**src/rtl/rf_arb_defs.sv**
```systemverilog
// rtl/rf_arb_defs.sv - shared encodings and widths for the register-file write-port arbiter
package rf_arb_defs;

  localparam int CHOOSE_W = 3;
  localparam int ADDR_W   = 5;
  localparam int CNT_W    = 4;

  localparam logic [1:0] ST_IDLE  = 2'd0;
  localparam logic [1:0] ST_GRANT = 2'd1;
  localparam logic [1:0] ST_BURST = 2'd2;

endpackage

```
**src/rtl/rf_wp_arbiter_rr_pick.sv**
```systemverilog
// rtl/rf_wp_arbiter_rr_pick.sv - rotate-priority encoder: first set request at or after ptr
module rr_pick
  import rf_arb_defs::*;
#(
  parameter int N_REQ = 8
) (
  input  logic [N_REQ-1:0]    req_m,
  input  logic [CHOOSE_W-1:0] ptr,
  output logic                found,
  output logic [CHOOSE_W-1:0] win
);

  logic [CHOOSE_W:0] idx;

  // Walk ptr, ptr+1, ... modulo N_REQ and keep the first requester seen.
  always_comb begin
    found = 1'b0;
    win   = '0;
    idx   = '0;
    for (int k = 0; k < N_REQ; k++) begin
      idx = {1'b0, ptr} + (CHOOSE_W+1)'(k);
      if (idx >= (CHOOSE_W+1)'(N_REQ)) begin
        idx = idx - (CHOOSE_W+1)'(N_REQ);
      end
      if (!found && req_m[idx[CHOOSE_W-1:0]]) begin
        found = 1'b1;
        win   = idx[CHOOSE_W-1:0];
      end
    end
  end

endmodule

```
**src/rtl/rf_wp_arbiter.sv**
```systemverilog
// rtl/rf_wp_arbiter.sv - round-robin GRF write-port arbiter with locked bursts (option: RF_ARB_ZERO_FILTER_EN)
module rf_wp_arbiter
  import rf_arb_defs::*;
#(
  parameter int N_REQ     = 8,
  parameter int MAX_BURST = 4
) (
  input  logic                    clk,
  input  logic                    reset,
  input  logic [N_REQ-1:0]        req,
  input  logic [N_REQ-1:0]        lock,
  input  logic [ADDR_W*N_REQ-1:0] addr_flat,
  output logic [N_REQ-1:0]        grant,
  output logic [CHOOSE_W-1:0]     choose,
  output logic                    wr_en,
  output logic                    busy
);

  localparam logic [N_REQ-1:0] ONE      = N_REQ'(1);
  localparam logic [CNT_W-1:0] CNT_LAST = CNT_W'(MAX_BURST - 1);

  logic [1:0]          st;
  logic [CHOOSE_W-1:0] ptr;
  logic [CNT_W-1:0]    cnt;

  logic                hold_v;
  logic [N_REQ-1:0]    req_m;
  logic                burst_go;
  logic                found;
  logic [CHOOSE_W-1:0] win;

  logic [1:0]          nxt_st;
  logic [CHOOSE_W-1:0] nxt_idx;
  logic [CHOOSE_W-1:0] nxt_ptr;
  logic [CNT_W-1:0]    nxt_cnt;
  logic                nxt_gv;
  logic [ADDR_W-1:0]   nxt_addr;
  logic                nxt_wr;

  function automatic logic [CHOOSE_W-1:0] ptr_after(input logic [CHOOSE_W-1:0] i);
    return (i == CHOOSE_W'(N_REQ - 1)) ? '0 : i + CHOOSE_W'(1);
  endfunction

  rr_pick #(.N_REQ(N_REQ)) u_pick (
    .req_m (req_m),
    .ptr   (ptr),
    .found (found),
    .win   (win)
  );

  // Decide next holder: continue a locked burst, else rotate with the holder masked out.
  always_comb begin
    hold_v   = (st != ST_IDLE);
    req_m    = req & ~(hold_v ? (ONE << choose) : '0);
    burst_go = hold_v && req[choose] && lock[choose] && (cnt < CNT_LAST);
    nxt_st   = ST_IDLE;
    nxt_idx  = choose;
    nxt_ptr  = ptr;
    nxt_cnt  = '0;
    nxt_gv   = 1'b0;
    if (burst_go) begin
      nxt_st  = ST_BURST;
      nxt_cnt = cnt + CNT_W'(1);
      nxt_gv  = 1'b1;
    end else if (found) begin
      nxt_st  = ST_GRANT;
      nxt_idx = win;
      nxt_ptr = ptr_after(win);
      nxt_gv  = 1'b1;
    end else if (hold_v && req[choose]) begin
      // Holder is the only one asking: serve it again rather than idle the port.
      nxt_st  = ST_GRANT;
      nxt_ptr = ptr_after(choose);
      nxt_gv  = 1'b1;
    end
  end

  // Write enable for the upcoming grant, optionally suppressing writes to $0.
  always_comb begin
    nxt_addr = addr_flat[int'(nxt_idx)*ADDR_W +: ADDR_W];
`ifdef RF_ARB_ZERO_FILTER_EN
    nxt_wr   = nxt_gv && (nxt_addr != '0);
`else
    nxt_wr   = nxt_gv;
`endif
  end

  // Register state and all outputs; choose keeps its last value while idle.
  always_ff @(posedge clk) begin
    if (reset) begin
      st     <= ST_IDLE;
      ptr    <= '0;
      cnt    <= '0;
      choose <= '0;
      grant  <= '0;
      wr_en  <= 1'b0;
    end else begin
      st     <= nxt_st;
      ptr    <= nxt_ptr;
      cnt    <= nxt_cnt;
      choose <= nxt_idx;
      grant  <= nxt_gv ? (ONE << nxt_idx) : '0;
      wr_en  <= nxt_wr;
    end
  end

  assign busy = |grant;

endmodule

```
**config.mk**
```make
export PLATFORM = asap7
export DESIGN_NAME = rf_wp_arbiter
export DESIGN_NICKNAME = d
export VERILOG_FILES = /design/src/rtl/rf_arb_defs.sv /design/src/rtl/rf_wp_arbiter_rr_pick.sv /design/src/rtl/rf_wp_arbiter.sv
export SDC_FILE = /design/constraint.sdc
export NUM_CORES = 1
export LEC_CHECK = 0
export ABC_CLOCK_PERIOD_IN_PS = 1120
export BUFFER_PORTS_ARGS = -buffer_cell BUFx2_ASAP7_75t_R
export CAP_MARGIN = 20
export CORE_MARGIN = 1
export CORE_UTILIZATION = 45
export CORNER = TC
export DETAILED_ROUTE_END_ITERATION = 6
export PLACE_DENSITY = 0.71
export SETUP_SLACK_MARGIN = 5.0
export SLEW_MARGIN = 20
export SYNTH_ARGS = -nofsm -noshare
export SYNTH_HDL_FRONTEND = slang
export SYNTH_SLANG_ARGS = --single-unit
```
**constraint.sdc**
```tcl
# times in ps, capacitances in fF
create_clock -name clk -period 1120 [get_ports clk]
set_clock_uncertainty 15 [all_clocks]
set_input_delay 224 -clock clk [delete_from_list [all_inputs] [get_ports clk]]
set_output_delay 224 -clock clk [all_outputs]
set_load 2 [all_outputs]
```
==> results by group, run 1 <==
Worst setup path
  – Critical path endpoint category: flop
  – Critical path type: reg2reg
  – CP cell instances: INVx1, OA211x2, AO21x1, AOI22x1, AND4x2, AND5x2, AO21x1, AND2x4, OA21x2, AND3x2
  – Slowest CP cell: DFFHQNx1
  – CP delay by family, top: compound AO/OA/AOI/OAI gates
  – Worst R2R Path Depth: 10
  – Worst path bufs/invs: 1
  – Most common cell on crit path: AO21x1
  – CP max FO: 19
  – Worst path required time: 1143 ps
  – Startpoint Class: flop
  – Crit path DAT: 605 ps
  – CP max stage delay: 116 ps
  – WP depth: 10

Global route
  – Vias in the first global route: 2123
  – Largest net degree at the start of global routing: 24
  – First-pass GRT wire length: 931 um
  – M4 Usage GRT: 1.18%
  – GR Util M3: 13.9%
  – Total GRT Usage: 6.89%
  – Global route hottest layer: M2
  – Final global-route overflow total: 0
  – M2 Use GR: 16.0%

Clock network
  – CTS Hold Bufs: 0
  – Total CTS buffers: 3
  – Worst-path clk slew: 38 ps
  – Sinks on Clock Net: 21
  – H-tree Lvls: 1
  – TritonCTS clock tree: done
  – Gates resized, CTS repair: 0
  – Worst-Skew Late Latency: 49 ps
  – Max Root-Sink Buffers: 2
  – Post-CTS Setup Inserts: 0
  – Clk root buf: BUFx2

Final layout
  – Multi-input gate area: 21.0 um^2
  – Share of layout cells above drive strength 1: 42.5%
  – Sequential Area: 6.12 um^2
  – Final std cells w/o fill: 326
  – Fill count: 348
  – Nets: 327
  – Area Overhead vs Synth: 10.7%
  – Util after Layout: 52.1%
  – Diodes inserted: 0

Power and ir drop
  – Switching Fraction: 45.9%
  – Internal: 0.000127 W
  – Sw Pwr: 0.000108 W
  – Clock power frac: 8.0%
  – Power share of the sequential group: 18.9%
  – Comb power frac: 73.1%
  – Leak: 26.4 nW
  – Worst IR Drop VDD: 1.26 mV
  – Pwr/cell area: 7130 mW/mm^2

STA
  – Final setup TNS: 0 ps
  – Period minus WS final: 582 ps
  – Worst slew margin: 39.6%
  – Fmax: 1.72 GHz
  – Setup WS post-layout: 538 ps
  – Slew Viols, Final: 0
  – Worst slew pin tran: 193 ps
  – Final worst-path cycle share: 51.9%
  – Final setup vio count: 0
  – RSZ-0062 raised after global routing: false
  – Final Hold Fails: 0

Die
  – Die area: 103 um^2
  – Row Count: 29
  – Core area: 63.4 um^2
  – Die X: 10.1 um
  – Die Ht: 10.1 um
  – Starting Density: 47.1%
  – IO Count: 71

Run status
  – Status: complete, no violations

Yosys
  – Xor and xnor area share after synthesis: 3.27%
  – Compound-Gate Fraction of Synth Area: 37.7%
  – Syn avg cell area: 0.120 um^2
  – Post-Syn Area: 29.8 um^2
  – Netlist cell types: 45
  – Async set or reset register ratio after synthesis: 0%
  – Synth Register Bits: 21
  – Post-synthesis simple-gate area fraction: 29.4%
  – Yosys warns: 1
  – Largest family of logic cells by synthesized area: compound AO/OA/AOI/OAI gates
  – Adder-Cell Fraction of Synth Area: 0%
  – Fraction of the yosys area taken by sequential cells: 20.5%
  – Commonest register cell after synthesis: DFFHQNx1
  – Gate Count Post-Synth: 248

Placement
  – Placer congestion estimate: 0.543
  – DP Worst Slack: 494 ps
  – Post-DP HPWL: 435 um
  – Placed Cells incl. Taps: 322
  – # port buffers: 30

Detailed routing
  – Drt total wl: 557 um
  – 1st-iter DRT viols: 35
  – Vias: 2328
  – M4 wire len: 46 um
  – DR pass1 iterations: 2
  – Post-route ant nets: 0
  – DRC viols: 0
  – WL M3: 275 um
  – M2 WL: 220 um
  – WL per Instance: 1.71 um
  – Vias per cell: 7.14

Hold path
  – Hold path cells: 1
  – HP Class: reg2reg

Job
  – Max-cap viol count: 0
==> metal layers <==
metal / share of wire [%] / vias up
M7: 0 / -
M6: 0 / 0
M5: 2.5 / 0
M4: 8.3 / 20
M3: 49 / 117
M2: 39 / 1236
M1: - / 955
==> sequential cells by signal (all words and copies together), names as in the netlist <==
register  cells
choose        3
cnt           4
grant         8
ptr           3
st            2
wr_en         1
==> area by class of cell <==
type | instances | share of cell area [%]
tie | 2 | 0.265
timing repair buffer | 30 | 6.62
sequential | 21 | 18.5
inverter | 27 | 3.89
clock buffer | 4 | 1.99
multi-input combinational | 184 | 63.6
tap | 58 | 5.12
==> through the flow <==
step | hold WS [ps] | cell area, um^2 | total power, W
2_1_floorplan | 44.7 | 29.9 | 0.000206
3_3_place_gp | 46.8 | 32.4 | 0.000217
3_5_place_dp | 46.8 | 32.4 | 0.000218
4_1_cts | 45.3 | 33.0 | 0.000236
5_1_grt | 48.1 | 33.0 | 0.000246
6_report | 45.5 | 33.0 | 0.000236
==> worst paths after layout <==
kind                            slack [ps]                start             endpoint
worst max-delay path                   538  ptr[1]$_SDFFE_PP0P_  grant[3]$_SDFF_PP0_
worst min-delay path                    45    cnt[0]$_SDFF_PP0_    cnt[0]$_SDFF_PP0_
worst max register to register         538  ptr[1]$_SDFFE_PP0P_  grant[3]$_SDFF_PP0_
worst min register to register          45    cnt[0]$_SDFF_PP0_    cnt[0]$_SDFF_PP0_
==> power groups by stage <==
stage	clock network (W)	registers [W]	logic [W]
6_report	0.0000187	0.0000446	0.000172
5_1_grt	0.0000196	0.0000455	0.000181
4_1_cts	0.0000189	0.0000446	0.000172
3_5_place_dp	0	0.0000457	0.000172
3_3_place_gp	0	0.0000457	0.000171
2_1_floorplan	0	0.0000369	0.000169
==> cell usage after synthesis, types with 6 or more instances <==
cell type	number	share of area, %
AND2x2	25	7.3
AND3x1	6	1.8
AND3x2	8	2.7
AO21x1	14	4.1
AO32x1	10	3.9
AOI221x1	6	4.1
AOI22x1	8	3.9
BUFx2	8	2.0
DFFHQNx1	21	21
INVx1	24	3.5
NAND2x1	17	5.0
NOR2x1	6	1.8
OA211x2	14	5.5
OR3x1	11	3.2
==> cells by family (layout without fill, tap and decap cells) <==
family,Yosys count,after routing
compound gates,86,86
xor+xnor,6,6
buf+inv,42,61
flops,21,21
other cells,1,2
simple gates,92,92
==> worst reg2reg max path: cells and delay by family, from the launching register on <==
kind	cells	stage delay [ps]
compound gates	5	209
simple gates	4	162
flops	1	116
buf+inv	1	69
==> cell usage in the layout (no fill, tap or decap), types with 5 or more instances in the layout <==
cell / Yosys / final
AND2x2: 25 / 25
AND3x1: 6 / 6
AND3x2: 8 / 8
AO21x1: 14 / 14
AO32x1: 10 / 10
AOI221x1: 6 / 6
AOI22x1: 8 / 8
BUFx2: 8 / 33
DFFHQNx1: 21 / 21
INVx1: 24 / 24
NAND2x1: 17 / 17
NOR2x1: 6 / 6
OA211x2: 14 / 14
OA21x2: 5 / 5
OR2x2: 5 / 5
OR3x1: 11 / 11
Power figures use the tool's default switching activity.
==> run 2: changes to the inputs <==
- ABC_AREA: default -> 1
- ABC_CLOCK_PERIOD_IN_PS: 1120 -> 602
- PLACE_DENSITY: 0.71 -> 0.7
- clock period: 1120 -> 602 ps (I/O delays scaled with it)
==> results by group, run 2 <==
Power and ir drop
  – Clock power frac: 4.7% (was 8.0%)
  – Internal: 0.000230 W (was 0.000127 W)
  – Comb power frac: 81.8% (was 73.1%)
  – Worst IR Drop VDD: 2.63 mV (was 1.26 mV)
  – Pwr/cell area: 14100 mW/mm^2 (was 7130 mW/mm^2)
  – Leak: 28.3 nW (was 26.4 nW)
  – Power share of the sequential group: 13.6% (was 18.9%)
  – Sw Pwr: 0.000305 W (was 0.000108 W)
  – Switching Fraction: 57.1% (was 45.9%)

Hold path
  – HP Class: reg2reg (unchanged)

Detailed routing
  – M4 wire len: 52 um (was 46 um)
  – DR pass1 iterations: 2 (unchanged)
  – WL M3: 292 um (was 275 um)
  – Vias per cell: 6.18 (was 7.14)
  – 1st-iter DRT viols: 16 (was 35)
  – Post-route ant nets: 0 (unchanged)
  – M2 WL: 242 um (was 220 um)
  – DRC viols: 0 (unchanged)
  – Vias: 2449 (was 2328)
  – WL per Instance: 1.50 um (was 1.71 um)
  – Drt total wl: 593 um (was 557 um)

Clock network
  – Max Root-Sink Buffers: 2 (unchanged)
  – Total CTS buffers: 3 (unchanged)
  – Clk root buf: BUFx2 (unchanged)
  – Gates resized, CTS repair: 0 (unchanged)
  – CTS Hold Bufs: 0 (unchanged)
  – TritonCTS clock tree: done (unchanged)
  – Worst-Skew Late Latency: 47 ps (was 49 ps)
  – Post-CTS Setup Inserts: 0 (unchanged)
  – Sinks on Clock Net: 21 (unchanged)
  – H-tree Lvls: 1 (unchanged)
  – Worst-path clk slew: 38 ps (about the same)

STA
  – Final setup vio count: 0 (unchanged)
  – Final setup TNS: 0 ps (unchanged)
  – Period minus WS final: 562 ps (was 582 ps)
  – Worst slew pin tran: 104 ps (was 193 ps)
  – Fmax: 1.78 GHz (was 1.72 GHz)
  – RSZ-0062 raised after global routing: false (unchanged)
  – Final Hold Fails: 0 (unchanged)
  – Setup WS post-layout: 40.3 ps (was 538 ps)
  – Worst slew margin: 67.5% (was 39.6%)
  – Slew Viols, Final: 0 (unchanged)
  – Final worst-path cycle share: 93.3% (was 51.9%)

Global route
  – First-pass GRT wire length: 1.03 mm (was 931 um)
  – Final global-route overflow total: 0 (unchanged)
  – Total GRT Usage: 6.80% (was 6.89%)
  – Vias in the first global route: 2345 (was 2123)
  – Largest net degree at the start of global routing: 19 (was 24)

Yosys
  – Netlist cell types: 34 (was 45)
  – Gate Count Post-Synth: 305 (was 248)
  – Async set or reset register ratio after synthesis: 0% (unchanged)
  – Fraction of the yosys area taken by sequential cells: 17.9% (was 20.5%)
  – Post-Syn Area: 34.2 um^2 (was 29.8 um^2)
  – Synth cell count leaders: NAND2x1, INVx1, NOR2x1 (was AND2x2, INVx1, DFFHQNx1)
  – Synth Register Bits: 21 (unchanged)
  – Yosys top cell by area: DFFHQNx1 (unchanged)
  – Top post-synthesis cells by area: DFFHQNx1, AOI21x1, OAI21x1, NAND2x1, NOR2x1 (was DFFHQNx1, AND2x2, OA211x2, NAND2x1, AO21x1)
  – Top-area cell type share of the netlist area: 17.9% (was 20.5%)
  – Commonest register cell after synthesis: DFFHQNx1 (unchanged)
  – Syn avg cell area: 0.112 um^2 (was 0.120 um^2)
  – Cell with the most instances after synthesis: NAND2x1 (was AND2x2)
  – Yosys warns: 1 (unchanged)

Final layout
  – Diodes inserted: 0 (unchanged)
  – Area Overhead vs Synth: 11.2% (was 10.7%)
  – Fill count: 421 (was 348)
  – Util after Layout: 52.6% (was 52.1%)
  – Share of layout cells above drive strength 1: 22.8% (was 42.5%)
  – Nets: 393 (was 327)
  – Number of flip-flops in the largest register: 8 (unchanged)
  – Most common library cell in the layout ignoring fill and taps: NAND2x1 (was BUFx2)
  – Biggest regs: grant: 8 flops, cnt: 4 flops (unchanged)
  – Reg with most FFs: grant (unchanged)
  – Commonest cells after routing, fill and taps aside: NAND2x1, INVx1, NOR2x1 (was BUFx2, AND2x2, INVx1)

Die
  – Die area: 115 um^2 (was 103 um^2)
  – Die X: 10.7 um (was 10.1 um)
  – Starting Density: 47.3% (was 47.1%)
  – IO Count: 71 (unchanged)
  – Die Ht: 10.7 um (was 10.1 um)
  – Row Count: 31 (was 29)
  – Core area: 72.3 um^2 (was 63.4 um^2)

Worst setup path
  – CP cell instances: AOI21x1, AOI21x1, NAND2x1, AOI21x1, OAI21x1, OAI21x1, NOR2x2, NAND3x2, NOR3x2, AND2x4, NAND2x2, NAND2x2, OAI21x1, AND2x2 (was INVx1, OA211x2, AO21x1, AOI22x1, AND4x2, AND5x2, AO21x1, AND2x4, OA21x2, AND3x2)
  – Critical path endpoint category: flop (unchanged)
  – Crit path DAT: 583 ps (was 605 ps)
  – Worst path required time: 623 ps (was 1143 ps)
  – Startpoint Class: flop (unchanged)
  – CP max stage delay: 101 ps (was 116 ps)
  – Slowest CP cell: DFFHQNx1 (unchanged)
  – CP max FO: 8 (was 19)
  – Critical path type: reg2reg (unchanged)

Placement
  – # port buffers: 30 (unchanged)
  – DP Worst Slack: 44.7 ps (was 494 ps)
  – Post-DP HPWL: 519 um (was 435 um)
  – Placer congestion estimate: 0.562 (was 0.543)

Run status
  – Status: complete, no violations (unchanged)

Job
  – Max-cap viol count: 0 (unchanged)
-- run 2: cell count changes in the layout (fill, tap and decap cells not counted), sizes merged, moves of 12 or more --
cell,previous run,this run
AND2,27,11
INV,27,48
AOI21,4,36
NOR2,6,42
AO32,12,0
OAI21,3,32
NAND2,17,47
OA211,14,0
-- run 2: kinds of logic (layout without fill, tap and decap cells) --
group	Yosys count	count (layout)	share of synthesized area, %
flip-flops	21	21	17.9
XOR/XNOR	6	6	2.81
AND/OR/NAND/NOR	121	121	36.5
buffers and inverters	58	86	9.89
other	1	2	0.128
AO/OA/AOI/OAI	98	98	32.8
-- run 2: final cells by class --
cell class | count | area (um^2) | share of cell area (%)
tie | 2 | 0.0875 | 0.230
clock buffer | 4 | 0.423 | 1.11
tap | 62 | 1.81 | 4.76
timing repair buffer | 34 | 2.60 | 6.83
multi-input combinational | 225 | 24.6 | 64.8
inverter | 48 | 2.33 | 6.14
sequential | 21 | 6.12 | 16.1
-- run 2: stage by stage --
step | cells | cell area (um^2) | hold slack [ps] | total power, W
final | 396 | 38.0 | 53.6 | 0.000535
after global routing | 396 | 38.0 | 56.2 | 0.000563
after CTS | 396 | 38.0 | 54.0 | 0.000540
after detailed placement | 392 | 37.6 | 54.4 | 0.000515
after global placement | 392 | 37.6 | 54.6 | 0.000512
after floorplan | 306 | 34.2 | 52.1 | 0.000471
-- run 2: critical path: cells and delay by family (launching register included) --
family / cells / cell delay [ps]
flops: 1 / 101
compound gates: 6 / 207
simple gates: 8 / 218
-- run 2: metal layers --
metal / share of wire [%] / GRT usage, % / vias up
M4: 8.8 / 1.51 / 8
M7: 0 / 0 / -
M1: - / - / 1046
M2: 41 / 16.2 / 1301
M3: 49 / 14.0 / 94
M6: 0 / 0 / 0
M5: 1.0 / 0.900 / 0
-- run 2: final timing paths --
check	cells after the start	start	endpoint	slack [ps]
setup / recovery	14	choose[2]$_SDFF_PP0_	choose[1]$_SDFF_PP0_	40
hold / removal	1	cnt[0]$_SDFF_PP0_	cnt[0]$_SDFF_PP0_	54
setup reg to reg	14	choose[2]$_SDFF_PP0_	choose[1]$_SDFF_PP0_	40
hold reg to reg	1	cnt[0]$_SDFF_PP0_	cnt[0]$_SDFF_PP0_	54
-- run 2: power by group through the flow --
stage                     Sequential [W]  Combinational [W]   Clock, W
after floorplan                0.0000674           0.000404          0
after global placement         0.0000747           0.000437          0
after detailed placement       0.0000747           0.000441          0
after CTS                      0.0000727           0.000442  0.0000253
after global routing           0.0000732           0.000463  0.0000262
final                          0.0000726           0.000438  0.0000249
